**src/rtl/mux_tree_pkg.sv**
```systemverilog
// Shared helpers for the pipelined mux tree: channel count, latency and
// flat-bus slicing arithmetic used when unpacking the input channels.
package mux_tree_pkg;

   // Number of channels addressed by a select of the given width.
   function automatic int num_ch(input int sel_w);
      return 32'sd1 << sel_w;
   endfunction

   // Cycles from beat acceptance to out_valid for a given configuration.
   function automatic int lat(input bit pipe, input int sel_w);
      if (pipe) begin
         return sel_w;
      end else begin
         return 32'sd1;
      end
   endfunction

   // Low bit index of channel idx inside a flat bus of width-bit channels.
   function automatic int slice_lo(input int idx, input int width);
      return idx * width;
   endfunction

endpackage

```
**src/rtl/mux2_stage.sv**
```systemverilog
// One 2:1 node of the mux tree. The selected payload and the beat's tag and
// valid either pass straight through or are captured in a stage register that
// holds while the pipeline is stalled.
module mux2_stage #(
   parameter int WIDTH = 8,
   parameter int TAGW  = 2,
   parameter bit REG   = 1'b1
) (
   input  logic             clk,
   input  logic             rst,
   input  logic             advance,
   input  logic [WIDTH-1:0] a,
   input  logic [WIDTH-1:0] b,
   input  logic             s,
   input  logic [TAGW-1:0]  tag,
   input  logic             v,
   output logic [WIDTH-1:0] y,
   output logic [TAGW-1:0]  y_tag,
   output logic             y_v
);

   logic [WIDTH-1:0] mux_s;

   // Choose between the even (s=0) and odd (s=1) child.
   always_comb begin
      mux_s = a;
      if (s) begin
         mux_s = b;
      end else begin
         mux_s = a;
      end
   end

   generate
      if (REG) begin : g_reg
         logic [WIDTH-1:0] y_r;
         logic [TAGW-1:0]  tag_r;
         logic             v_r;

         // Stage register: valid tracks every advance so bubbles move on,
         // while payload and tag only update on a real beat.
         always_ff @(posedge clk) begin
            if (rst) begin
               y_r   <= {WIDTH{1'b0}};
               tag_r <= {TAGW{1'b0}};
               v_r   <= 1'b0;
            end else if (advance) begin
               v_r <= v;
               if (v) begin
                  y_r   <= mux_s;
                  tag_r <= tag;
               end
            end
         end

         assign y     = y_r;
         assign y_tag = tag_r;
         assign y_v   = v_r;
      end else begin : g_comb
         logic unused_s;
         assign unused_s = ^{clk, rst, advance};
         assign y     = mux_s;
         assign y_tag = tag;
         assign y_v   = v;
      end
   endgenerate

endmodule

```
**src/rtl/mux_tree_pipe.sv**
```systemverilog
// 2^SEL_W-channel, WIDTH-bit multiplexer built as a binary tree of 2:1 nodes
// with optional per-level registers, valid/ready flow control and a select
// tag that travels alongside the data.
module mux_tree_pipe
   import mux_tree_pkg::*;
#(
   parameter int WIDTH = 8,
   parameter int SEL_W = 2,
   parameter bit PIPE  = 1'b1
) (
   input  logic                          clk,
   input  logic                          rst,
   input  logic [num_ch(SEL_W)*WIDTH-1:0] in_data,
   input  logic [SEL_W-1:0]              in_sel,
   input  logic                          in_valid,
   output logic                          in_ready,
   output logic [WIDTH-1:0]              out_data,
   output logic [SEL_W-1:0]              out_sel,
   output logic                          out_valid,
   input  logic                          out_ready
);

   localparam int N    = num_ch(SEL_W);
   // Node storage: leaves at 0..N-1, then each tree level packed after the
   // previous one; the root lands at the last index.
   localparam int ROOT = 32'sd2 * N - 32'sd2;

   logic [WIDTH-1:0] node_data [0:ROOT];
   logic [SEL_W-1:0] node_tag  [0:ROOT];
   logic             node_v    [0:ROOT];
   logic             advance_s;

   // A global stall: nothing moves unless the output slot is free or drains.
   assign advance_s = !out_valid || out_ready;
   assign in_ready  = advance_s;

   genvar i, k, j;
   generate
      for (i = 0; i < N; i++) begin : g_leaf
         assign node_data[i] = in_data[slice_lo(i, WIDTH) +: WIDTH];
         assign node_tag[i]  = in_sel;
         assign node_v[i]    = in_valid;
      end

      for (k = 0; k < SEL_W; k++) begin : g_lvl
         localparam int IB  = 32'sd2 * N - 32'sd2 * (N >> k);
         localparam int OB  = 32'sd2 * N - (N >> k);
         localparam int CNT = N >> (k + 32'sd1);
         // The last level is always registered so the outputs come from flops.
         localparam bit REG = PIPE || (k == SEL_W - 32'sd1);
         for (j = 0; j < CNT; j++) begin : g_node
            // Both children carry the same beat, so tag/valid follow the even one.
            mux2_stage #(
               .WIDTH (WIDTH),
               .TAGW  (SEL_W),
               .REG   (REG)
            ) u_node (
               .clk     (clk),
               .rst     (rst),
               .advance (advance_s),
               .a       (node_data[IB + 32'sd2 * j]),
               .b       (node_data[IB + 32'sd2 * j + 32'sd1]),
               .s       (node_tag[IB + 32'sd2 * j][k]),
               .tag     (node_tag[IB + 32'sd2 * j]),
               .v       (node_v[IB + 32'sd2 * j]),
               .y       (node_data[OB + j]),
               .y_tag   (node_tag[OB + j]),
               .y_v     (node_v[OB + j])
            );
         end
      end
   endgenerate

   assign out_data  = node_data[ROOT];
   assign out_sel   = node_tag[ROOT];
   assign out_valid = node_v[ROOT];

endmodule

```
**config.mk**
```make
export PLATFORM = ihp-sg13g2
export DESIGN_NAME = mux_tree_pipe
export DESIGN_NICKNAME = d
export VERILOG_FILES = /design/src/rtl/mux_tree_pkg.sv /design/src/rtl/mux2_stage.sv /design/src/rtl/mux_tree_pipe.sv
export SDC_FILE = /design/constraint.sdc
export NUM_CORES = 1
export LEC_CHECK = 0
export BUFFER_PORTS_ARGS = -buffer_cell sg13g2_buf_2
export CORE_ASPECT_RATIO = 1.5
export CORE_MARGIN = 22
export CORE_UTILIZATION = 39
export CTS_CLUSTER_SIZE = 4
export DETAILED_ROUTE_END_ITERATION = 10
export HOLD_SLACK_MARGIN = 0.05
export SETUP_SLACK_MARGIN = 0.2
export SYNTH_ARGS = -nofsm -noshare
export SYNTH_HDL_FRONTEND = slang
export SYNTH_SLANG_ARGS = --single-unit
```
**constraint.sdc**
```tcl
create_clock -name clk -period 1 [get_ports clk]
set_clock_uncertainty 0.05 [all_clocks]
set_input_delay 0.05 -clock clk [delete_from_list [all_inputs] [get_ports clk]]
set_output_delay 0.05 -clock clk [all_outputs]
set_load 0.005 [all_outputs]
```
==> summary.md, run 1 <==
| Metric | Value |
|---|---|
| Int Pwr | `2.261 mW` |
| Initial Utilization | `39.86%` |
| CP max stage cell | `dfrbpq_1` |
| Hold Fails Final Rpt | `0` |
| Worst vdd ir | `4.106 mV` |
| Largest family of logic cells by synthesized area | `simple AND/OR/NAND/NOR gates` |
| Synth Flop Type | `dfrbpq_1` |
| Routed vias/inst | `5.399` |
| Clock transition at the registers of the reported paths | `40 ps` |
| Final std cells w/o fill | `271` |
| Metal3 GRT Util | `7.543%` |
| Synth top area cells | `dfrbpq_1 (49%), mux2_1 (15%), nor3_1 (14%)` |
| Yosys warnings | `1` |
| Total number of H-tree levels | `3` |
| Port Buffers | `49` |
| Nets@finish | `309` |
| # Taps | `0` |
| Psw | `485.5 uW` |
| Synth area leader | `dfrbpq_1` |
| PwrDens | `652.9 nW/um^2` |
| Most common cell in the netlist | `nor3_1` |
| Final setup vio count | `0` |
| Site Rows | `28` |
| Crit path largest cell delay | `190 ps` |
| Vias | `1463` |
| Fill cells | `423` |
| RSZ-0062 raised after global routing | `true` |
| Die Y-Extent | `151.4 um` |
| Period utilisation layout | `89.59%` |
| Die ar. | `17500 um^2` |
| CTS buffer count | `9` |
| Highest net fanout along the worst path | `6` |
| Area after DPL | `3598 um^2` |
| Sequential Power Share | `63.7%` |
| Routed Wire Length | `6295 um` |
| #FFs+latches synth | `30` |
| HP Class | `in -> reg` |
| Gpl congestion | `0.5079` |
| CTS tree | `done` |
| Cell area after synthesis | `2997 um^2` |
| Synth cell types | `16` |
| Post-synthesis compound-gate area fraction | `10.29%` |
| Post-route ant nets | `0` |
| Initial antenna violation count | `0` |
| Dpl hpwl | `4592 um` |
| Crit. End Element | `register` |
| Synth top area share | `49.03%` |
| Largest net degree at the start of global routing | `9` |
| Maximum clock rate | `1.116 GHz` |
| Vias in the first global route | `1625` |
| Gr busiest metal | `Metal2` |
| Syn Area/Cell | `18.28 um^2` |
| Leak | `233.3 nW` |
| Root buffer cell | `buf_4` |
| Post-route cell area | `4208 um^2` |
| Metal2 Track Usage GR | `13.74%` |
| Area delta synth->final | `40.38%` |
| Final worst slack | `104.1 ps` |
| Ports | `50` |
| Post-route DRC | `0` |
| Max-fanout violation count | `0` |
| Combinational share of power | `13.6%` |
| Fin Hold WS | `83.55 ps` |
| Worst-case clock buffer depth | `2` |
| Slew @ Worst Pin | `218.7 ps` |
| Pre-CTS WS | `96.10 ps` |
| Area of the core | `7519 um^2` |
| Sequence of cells on the critical path | `nor2b_2 -> inv_4 -> buf_8 -> buf_4 -> a21oi_2 -> nor3_2` |
| Crit Path Class | `reg -> reg` |
| Power Total | `2.747 mW` |
| Crit path launch type | `register` |
| Inst Count DP | `249` |
| Status | `completed` |
| Post-layout util | `55.96%` |
| Synth cell count leaders | `nor3_1 (47), a21oi_1 (30), dfrbpq_1 (30)` |
| First-pass GRT wire length | `9813 um` |
| Post-synthesis xor/xnor area fraction | `0%` |
| Antenna diode count | `0` |
| Gate Count Post-Synth | `164` |
| Later-pin clock latency in the skew report | `220 ps` |
| Switching Share | `17.67%` |
| Metal4 Use GR | `0%` |
| Share of cells above drive strength 1 | `37.64%` |
| Initial DRC count | `47` |
| Simple-Gate Fraction of Synth Area | `16.89%` |
| Post-synthesis mux area share | `14.53%` |
| Clk network pwr share | `22.7%` |
| GRT Total Usage | `5.119%` |
| GR Overflow Total | `0` |
| Slew Viols, Final | `0` |
| Post-layout minimum cycle time | `895.9 ps` |
| Die width | `115.6 um` |
| Req. time, crit path | `1050 ps` |
| Relative slew slack | `91.28%` |
| Sequential fraction of the synthesis area | `49.03%` |
| Crit path DAT | `940 ps` |
| Num Clock Sinks | `30` |
| Setup TNS | `0 ps` |
| DR pass1 iterations | `4` |
| Maxcap violations | `0` |
| Post-DR wirelength/cell | `23.23 um` |
[sequential cells by signal, indices dropped and copies added, names as in the netlist]
name / flops
g_lvl.g_node.u_node.y_tag: 4
g_lvl.g_node.u_node.y: 24
g_lvl.g_node.u_node.y_v: 2
[worst paths after layout]
kind	start	to	slack, ps	cells past startpoint
max	g_lvl[1].g_node[0].u_node.y_v	g_lvl[0].g_node[1].u_node.y[2]	100	6
min	in_data[11]	g_lvl[0].g_node[0].u_node.y[3]	80	4
min reg2reg	g_lvl[1].g_node[0].u_node.y[1]	g_lvl[1].g_node[0].u_node.y[1]	240	2
max reg2reg	g_lvl[1].g_node[0].u_node.y_v	g_lvl[0].g_node[1].u_node.y[2]	100	6
[critical path, delay by kind of cell, from the launching register on]
kind	cells	cell delay, ps
compound gates	1	80
buf+inv	3	260
simple gates	2	200
flops	1	190
[per-layer routing]
layer,wire length [um],share of wire [%],up-vias
Metal1,-,-,799
Metal2,3548,56,646
Metal3,2638,42,18
Metal4,108,1.7,0
Metal5,0,0,-
[cell families after synthesis]
family,Yosys count
flops,30
mux,24
buf+inv,20
other cells,1
compound gates,34
simple gates,55
[timing repair]
action / in CTS / in global routing
setup endpoints to repair: 31 / 31
setup buffers: 7 / 1
resized for setup: 26 / 25
hold buffers: 3 / 0
pin swaps: 4 / 10
endpoints found under the hold margin: 9 / 0
[layout by cell type (no fill, tap or decap), drive strengths merged]
cell and count:
nor2b 1, tiehi 30, dfrbpq 30, nand3 4, nand2 2, dlygate4sd3 3, mux2 24, inv 5
nor3 48, a21oi 30, buf 90, o21ai 4
[area by class of cell]
class | count | area [um^2] | area share [%]
clock buffer | 9 | 130.6 | 3.105
clock inverter | 2 | 10.89 | 0.2587
inverter | 3 | 21.77 | 0.5175
multi-input combinational | 113 | 1406 | 33.42
sequential | 30 | 1471 | 34.97
tie | 30 | 217.7 | 5.175
timing repair buffer | 84 | 948.9 | 22.55
[power by group through the flow]
stage	sequential, mW	clock, mW	combinational [mW]
floorplan	1.76	0	0.209
global placement	1.76	0	0.297
detailed placement	1.76	0	0.299
CTS	1.75	0.639	0.339
global route	1.76	0.689	0.411
finish	1.75	0.624	0.372
Power figures use the tool's default switching activity.
==> run 2: changes to the inputs <==
==> constraint.sdc (replaced) <==
create_clock -name clk -period 0.9 [get_ports clk]
set_clock_uncertainty 0.05 [all_clocks]
set_input_delay 0.045 -clock clk [delete_from_list [all_inputs] [get_ports clk]]
set_output_delay 0.045 -clock clk [all_outputs]
set_load 0.005 [all_outputs]
==> run 2 against run 1 <==
Global-route usage about the same. Die area unchanged. Total power up 11%. Critical path depth down 2. Critical endpoint is now in_ready. Final cell count up 1.1%. Clock power up 9.8%. Register-to-register slack worse by 80 ps. Critical path type is now reg -> out.
==> summary.md, run 2 (synthesis results as in run 1) <==
| Metric | Value |
|---|---|
| Slew Viols, Final | `0` |
| Status | `completed` |
| Most frequent cells in the layout | `buf_2 (58), nor3_1 (43), dfrbpq_1 (30), tiehi (30), mux2_1 (24)` |
| Root buffer cell | `buf_4` |
| Gpl congestion | `0.5257` |
| Relative slew slack | `92.17%` |
| Int Pwr | `2.520 mW` |
| Sequential Power Share | `63.7%` |
| GR Overflow Total | `0` |
| Crit Path Class | `reg -> out` |
| Die width | `115.6 um` |
| Num Clock Sinks | `30` |
| Ports | `50` |
| GRT Total Usage | `5.159%` |
| Site Rows | `28` |
| Worst-case clock buffer depth | `2` |
| Routed vias/inst | `5.215` |
| Combinational share of power | `13.8%` |
| Vias | `1429` |
| Maximum clock rate | `1.124 GHz` |
| Hold Startpoint | `rst` |
| Number of instances on the worst hold path | `3` |
| Die Y-Extent | `151.4 um` |
| Fill cells | `414` |
| Period utilisation layout | `98.88%` |
| CTS tree | `done` |
| Storage element area | `1470 um^2` |
| Number of flip-flops in the largest register | `24` |
| RSZ-0062 raised after global routing | `true` |
| Crit. End Element | `output port` |
| Most common cell after layout, fill and taps aside | `buf_2` |
| Initial DRC count | `88` |
| Total number of H-tree levels | `3` |
| First-pass GRT wire length | `9640 um` |
| Routed Wire Length | `6319 um` |
| Power Total | `3.046 mW` |
| Post-route ant nets | `0` |
| Pre-CTS WS | `32.37 ps` |
| Dpl hpwl | `4796 um` |
| Crit path launch type | `register` |
| Req. time, crit path | `810 ps` |
| Post-layout util | `56.27%` |
| Psw | `526.0 uW` |
| Area delta synth->final | `41.16%` |
| FF-to-FF path depth | `6` |
| Antenna diode count | `0` |
| Clk network pwr share | `22.5%` |
| Area of the core | `7519 um^2` |
| Nets@finish | `312` |
| Die ar. | `17500 um^2` |
| Share of cells above drive strength 1 | `37.23%` |
| Worst vdd ir | `3.961 mV` |
| # Taps | `0` |
| Initial antenna violation count | `0` |
| Slew @ Worst Pin | `196.2 ps` |
| Post-route DRC | `0` |
| Max-fanout violation count | `0` |
| PwrDens | `720.0 nW/um^2` |
| Initial Utilization | `39.86%` |
| Clock transition at the registers of the reported paths | `40 ps` |
| Largest net degree at the start of global routing | `9` |
| Crit path DAT | `790 ps` |
| Hold Fails Final Rpt | `0` |
| Maxcap violations | `0` |
| Highest net fanout along the worst path | `6` |
| Post-DR wirelength/cell | `23.06 um` |
| Port Buffers | `49` |
| DR pass1 iterations | `4` |
| Post-layout minimum cycle time | `890.0 ps` |
| CTS buffer count | `9` |
| Multi-input gate area | `1354 um^2` |
| RR Startpoint | `g_lvl[1].g_node[0].u_node.y_v` |
| HP Class | `in -> reg` |
| Final setup vio count | `0` |
| Vias in the first global route | `1498` |
| Leak | `234.7 nW` |
| Later-pin clock latency in the skew report | `220 ps` |
| Final worst slack | `10.05 ps` |
| Critical Path Source | `g_lvl[1].g_node[0].u_node.y_v` |
| Switching Share | `17.27%` |
-- run 2: cell types whose count changed in the layout (fill, tap and decap cells not counted) --
cell / delta
nand2_2: +1
a21oi_1: -3
nand2_1: -1
nor3_1: +10
buf_2: +4
buf_1: -4
buf_8: +3
dfrbpq_2: -1
a21oi_2: +3
nor3_2: -10
dfrbpq_1: +1
-- run 2: critical path, cell delays in order (launching register included) --
cell and delay (ps):
dfrbpq_1 180, nor2b_2 170, inv_4 60, buf_8 90
buf_8 70
-- run 2: area by class of cell --
cell class | count | share of cell area [%]
clock buffer | 9 | 3.087
clock inverter | 2 | 0.2573
inverter | 3 | 0.5146
multi-input combinational | 113 | 31.99
sequential | 30 | 34.73
tie | 30 | 5.146
timing repair buffer | 87 | 24.27
-- run 2: per-layer routing --
| metal | vias up | wire [um] | GRT usage (%) |
|---|---|---|---|
| Metal5 | - | 0 | 0 |
| Metal4 | 0 | 34 | 0 |
| Metal3 | 10 | 2550 | 7.203 |
| Metal2 | 607 | 3734 | 14.39 |
| Metal1 | 812 | - | - |
-- run 2: repair_timing --
item	CTS	global route
endpoints found under the setup margin	31	31
gates cloned	0	0
pin swaps	7	5
hold buffers	3	0
endpoints found under the hold margin	4	0
resized for setup	29	14
setup buffers	7	2
-- run 2: power groups by stage --
stage	Sequential (mW)	Combinational (mW)	Clock (mW)
after global routing	1.95	0.461	0.766
after CTS	1.94	0.401	0.710
final	1.94	0.420	0.685
after global placement	1.95	0.346	0
after detailed placement	1.96	0.351	0
after floorplan	1.95	0.236	0
-- run 2: worst paths after layout --
path | slack [ps] | end
worst max-delay path | 10 | in_ready
worst min-delay path | 60 | g_lvl[0].g_node[0].u_node.y[3]
worst max register to register | 20 | g_lvl[0].g_node[1].u_node.y[7]
worst min register to register | 240 | g_lvl[0].g_node[1].u_node.y[0]
-- run 2: stage by stage --
stage / hold WS, ps / cells / setup TNS, ps / cell area, um^2
finish: 63.48 / 274 / 0 / 4231
global route: 68.95 / 274 / -361.4 / 4231
CTS: 57.43 / 272 / 0 / 4121
detailed placement: 167.4 / 251 / 0 / 3660
global placement: 168.8 / 251 / 0 / 3660
floorplan: 109.0 / 193 / 0 / 3233
==> run 3: changes to the inputs <==
--- a/config.mk
+++ b/config.mk
@@ -5,6 +5,7 @@
 export SDC_FILE = /design/constraint.sdc
 export NUM_CORES = 1
 export LEC_CHECK = 0
+export ABC_AREA = 1
 export BUFFER_PORTS_ARGS = -buffer_cell sg13g2_buf_2
 export CORE_ASPECT_RATIO = 1.5
 export CORE_MARGIN = 22
==> run 3 against run 2 <==
Utilization increased by 7.6 points. Non-clock buffer count increased by 29. Worst setup slack improved by 54 ps. Die area increased by 4.0%. Largest power group unchanged. Sequential power about the same.
==> summary.md, run 3 <==
| Metric | Value |
|---|---|
| Sequential Power Share | `58.5%` |
| Crit Path Class | `reg -> reg` |
| Syn Area/Cell | `12.37 um^2` |
| Synth Flop Type | `dfrbpq_1` |
| Switching Share | `19.22%` |
| Post-synthesis compound-gate area fraction | `7.420%` |
| Vias in the first global route | `1808` |
| Number of flip-flops in the largest register | `24` |
| Crit path DAT | `900 ps` |
| Maxcap violations | `0` |
| Sequential fraction of the synthesis area | `46.23%` |
| Routed Wire Length | `6585 um` |
| Simple-Gate Fraction of Synth Area | `32.82%` |
| Dpl hpwl | `4542 um` |
| Crit path launch type | `register` |
| Die ar. | `18200 um^2` |
| Highest net fanout along the worst path | `8` |
| Post-synthesis xor/xnor area fraction | `0%` |
| Slew Viols, Final | `0` |
| Yosys warnings | `1` |
| Period utilisation layout | `92.92%` |
| Initial DRC count | `62` |
| Gate Count Post-Synth | `257` |
| Most common cell after layout, fill and taps aside | `buf_2` |
| GRT Total Usage | `5.358%` |
| Power Total | `3.322 mW` |
| HP Class | `in -> reg` |
| Initial Utilization | `39.49%` |
| RSZ-0062 raised after global routing | `true` |
| Relative slew slack | `91.40%` |
| Most frequent cells in the layout | `buf_2 (53), inv_1 (47), nand2_1 (44)` |
| Post-layout minimum cycle time | `836.3 ps` |
| Gpl congestion | `0.5252` |
| Final worst slack | `63.71 ps` |
| Synth top area cells | `dfrbpq_1 (46%), nand2_1 (17%), nor2_1 (12%)` |
| Vias | `1757` |
| PwrDens | `645.8 nW/um^2` |
| Worst vdd ir | `19.43 mV` |
| Largest family of logic cells by synthesized area | `simple AND/OR/NAND/NOR gates` |
| Clock transition at the registers of the reported paths | `40 ps` |
| Share of cells above drive strength 1 | `35.22%` |
| Crit. End Element | `register` |
| Later-pin clock latency in the skew report | `220 ps` |
| #FFs+latches synth | `30` |
| Num Clock Sinks | `30` |
| Ports | `50` |
| Total number of H-tree levels | `3` |
| CTS tree | `done` |
| Pre-CTS WS | `39.27 ps` |
| Synth cell types | `15` |
| # Taps | `0` |
| Site Rows | `29` |
| Port Buffers | `49` |
| Cell area after synthesis | `3179 um^2` |
| Area delta synth->final | `61.81%` |
| Final setup vio count | `0` |
| Post-DR wirelength/cell | `16.22 um` |
| Antenna diode count | `0` |
| Synth area leader | `dfrbpq_1` |
| Combinational share of power | `18.1%` |
| Maximum clock rate | `1.196 GHz` |
| Int Pwr | `2.683 mW` |
| CTS buffer count | `9` |
| Slew @ Worst Pin | `215.7 ps` |
| Post-route ant nets | `0` |
| Synth cell count leaders | `nand2_1 (76), nor2_1 (54), inv_1 (47)` |
| Psw | `638.4 uW` |
| Die Y-Extent | `154.6 um` |
| Hold Fails Final Rpt | `0` |
| Synth top area share | `46.23%` |
| Root buffer cell | `buf_4` |
| Nets@finish | `439` |
| Post-route DRC | `0` |
| Die width | `117.7 um` |
| Most common cell in the netlist | `nand2_1` |
| Setup TNS | `0 ps` |
| Leak | `219.2 nW` |
| Status | `completed` |
| Area of the core | `8050 um^2` |
| Max-fanout violation count | `0` |
| Worst-case clock buffer depth | `2` |
| Post-synthesis mux area share | `0%` |
| GR Overflow Total | `0` |
| First-pass GRT wire length | `10580 um` |
| Initial antenna violation count | `0` |
| DR pass1 iterations | `4` |
| Req. time, crit path | `960 ps` |
| Clk network pwr share | `23.4%` |
| Routed vias/inst | `4.328` |
| Largest net degree at the start of global routing | `9` |
-- run 3: changes by cell type after synthesis, moves of 4 or more --
cell / change
buf_1: -4
a21oi_1: -28
nor2_1: +54
nor3_1: -47
inv_1: +45
nand2_1: +74
o21ai_1: +20
mux2_1: -24
buf_8: -4
-- run 3: path summary, 6_finish.rpt --
path / from / endpoint / cells past startpoint / slack, ps
setup / recovery: g_lvl[1].g_node[0].u_node.y_v / g_lvl[0].g_node[1].u_node.y[6] / 7 / 60
hold / removal: in_data[18] / g_lvl[0].g_node[1].u_node.y[2] / 5 / 60
setup reg to reg: g_lvl[1].g_node[0].u_node.y_v / g_lvl[0].g_node[1].u_node.y[6] / 7 / 60
hold reg to reg: g_lvl[0].g_node[0].u_node.y_tag[0] / g_lvl[0].g_node[0].u_node.y_tag[0] / 2 / 260
-- run 3: logic make-up (layout without fill, tap and decap cells) --
family | count (synthesis) | in the layout
buffers and inverters | 60 | 180
flip-flops | 30 | 30
AO/OA/AOI/OAI | 26 | 26
other | 1 | 30
AND/OR/NAND/NOR | 140 | 140
-- run 3: stage by stage --
step,util (%),cell area [um^2],std cells,hold slack [ps]
finish,63.89,5144,406,56.81
global route,63.89,5144,406,58.96
CTS,61.37,4941,405,50.12
detailed placement,49.29,3968,349,130.7
global placement,49.29,3968,349,130.8
floorplan,-,3471,286,44.90
-- run 3: timing repair --
| action | 4_1_cts | 5_1_grt |
|---|---|---|
| pin swaps | 7 | 17 |
| resized for setup | 29 | 39 |
| hold endpoints to repair | 21 | 0 |
| hold buffers | 34 | 0 |
| endpoints found under the setup margin | 31 | 32 |
| setup buffers | 6 | 1 |
-- run 3: cell type report --
cell class / count / area [um^2]
fillers: 432 / 2907
flip-flops and latches: 30 / 1471
clock inverters: 2 / 10.89
clock buffers: 14 / 166.9
multi-input cells: 166 / 1499
tie cells: 30 / 217.7
repair buffers: 116 / 1508
inverters: 48 / 270.3
-- run 3: layer usage --
layer | share of wire (%) | track usage, % | wire (um) | up-vias
Metal1 | - | - | - | 1047
Metal2 | 62 | 15.37 | 4061 | 697
Metal3 | 38 | 7.158 | 2481 | 13
Metal4 | 0.64 | 0 | 42 | 0
Metal5 | 0 | 0 | 0 | -
-- run 3: worst max-delay path, stage by stage, from the launching register on --
cell,delay (ps)
dfrbpq_2,190
nand2_2,90
nand2_2,70
buf_8,110
buf_16,90
nand2_2,50
nand2_2,40
nor2_2,30
-- run 3: power by group through the flow --
stage | clock network [mW] | registers (mW) | logic (mW)
6_report | 0.779 | 1.94 | 0.602
5_1_grt | 0.871 | 1.95 | 0.665
4_1_cts | 0.802 | 1.94 | 0.538
3_5_place_dp | 0 | 1.96 | 0.383
3_3_place_gp | 0 | 1.96 | 0.378
2_1_floorplan | 0 | 1.96 | 0.260
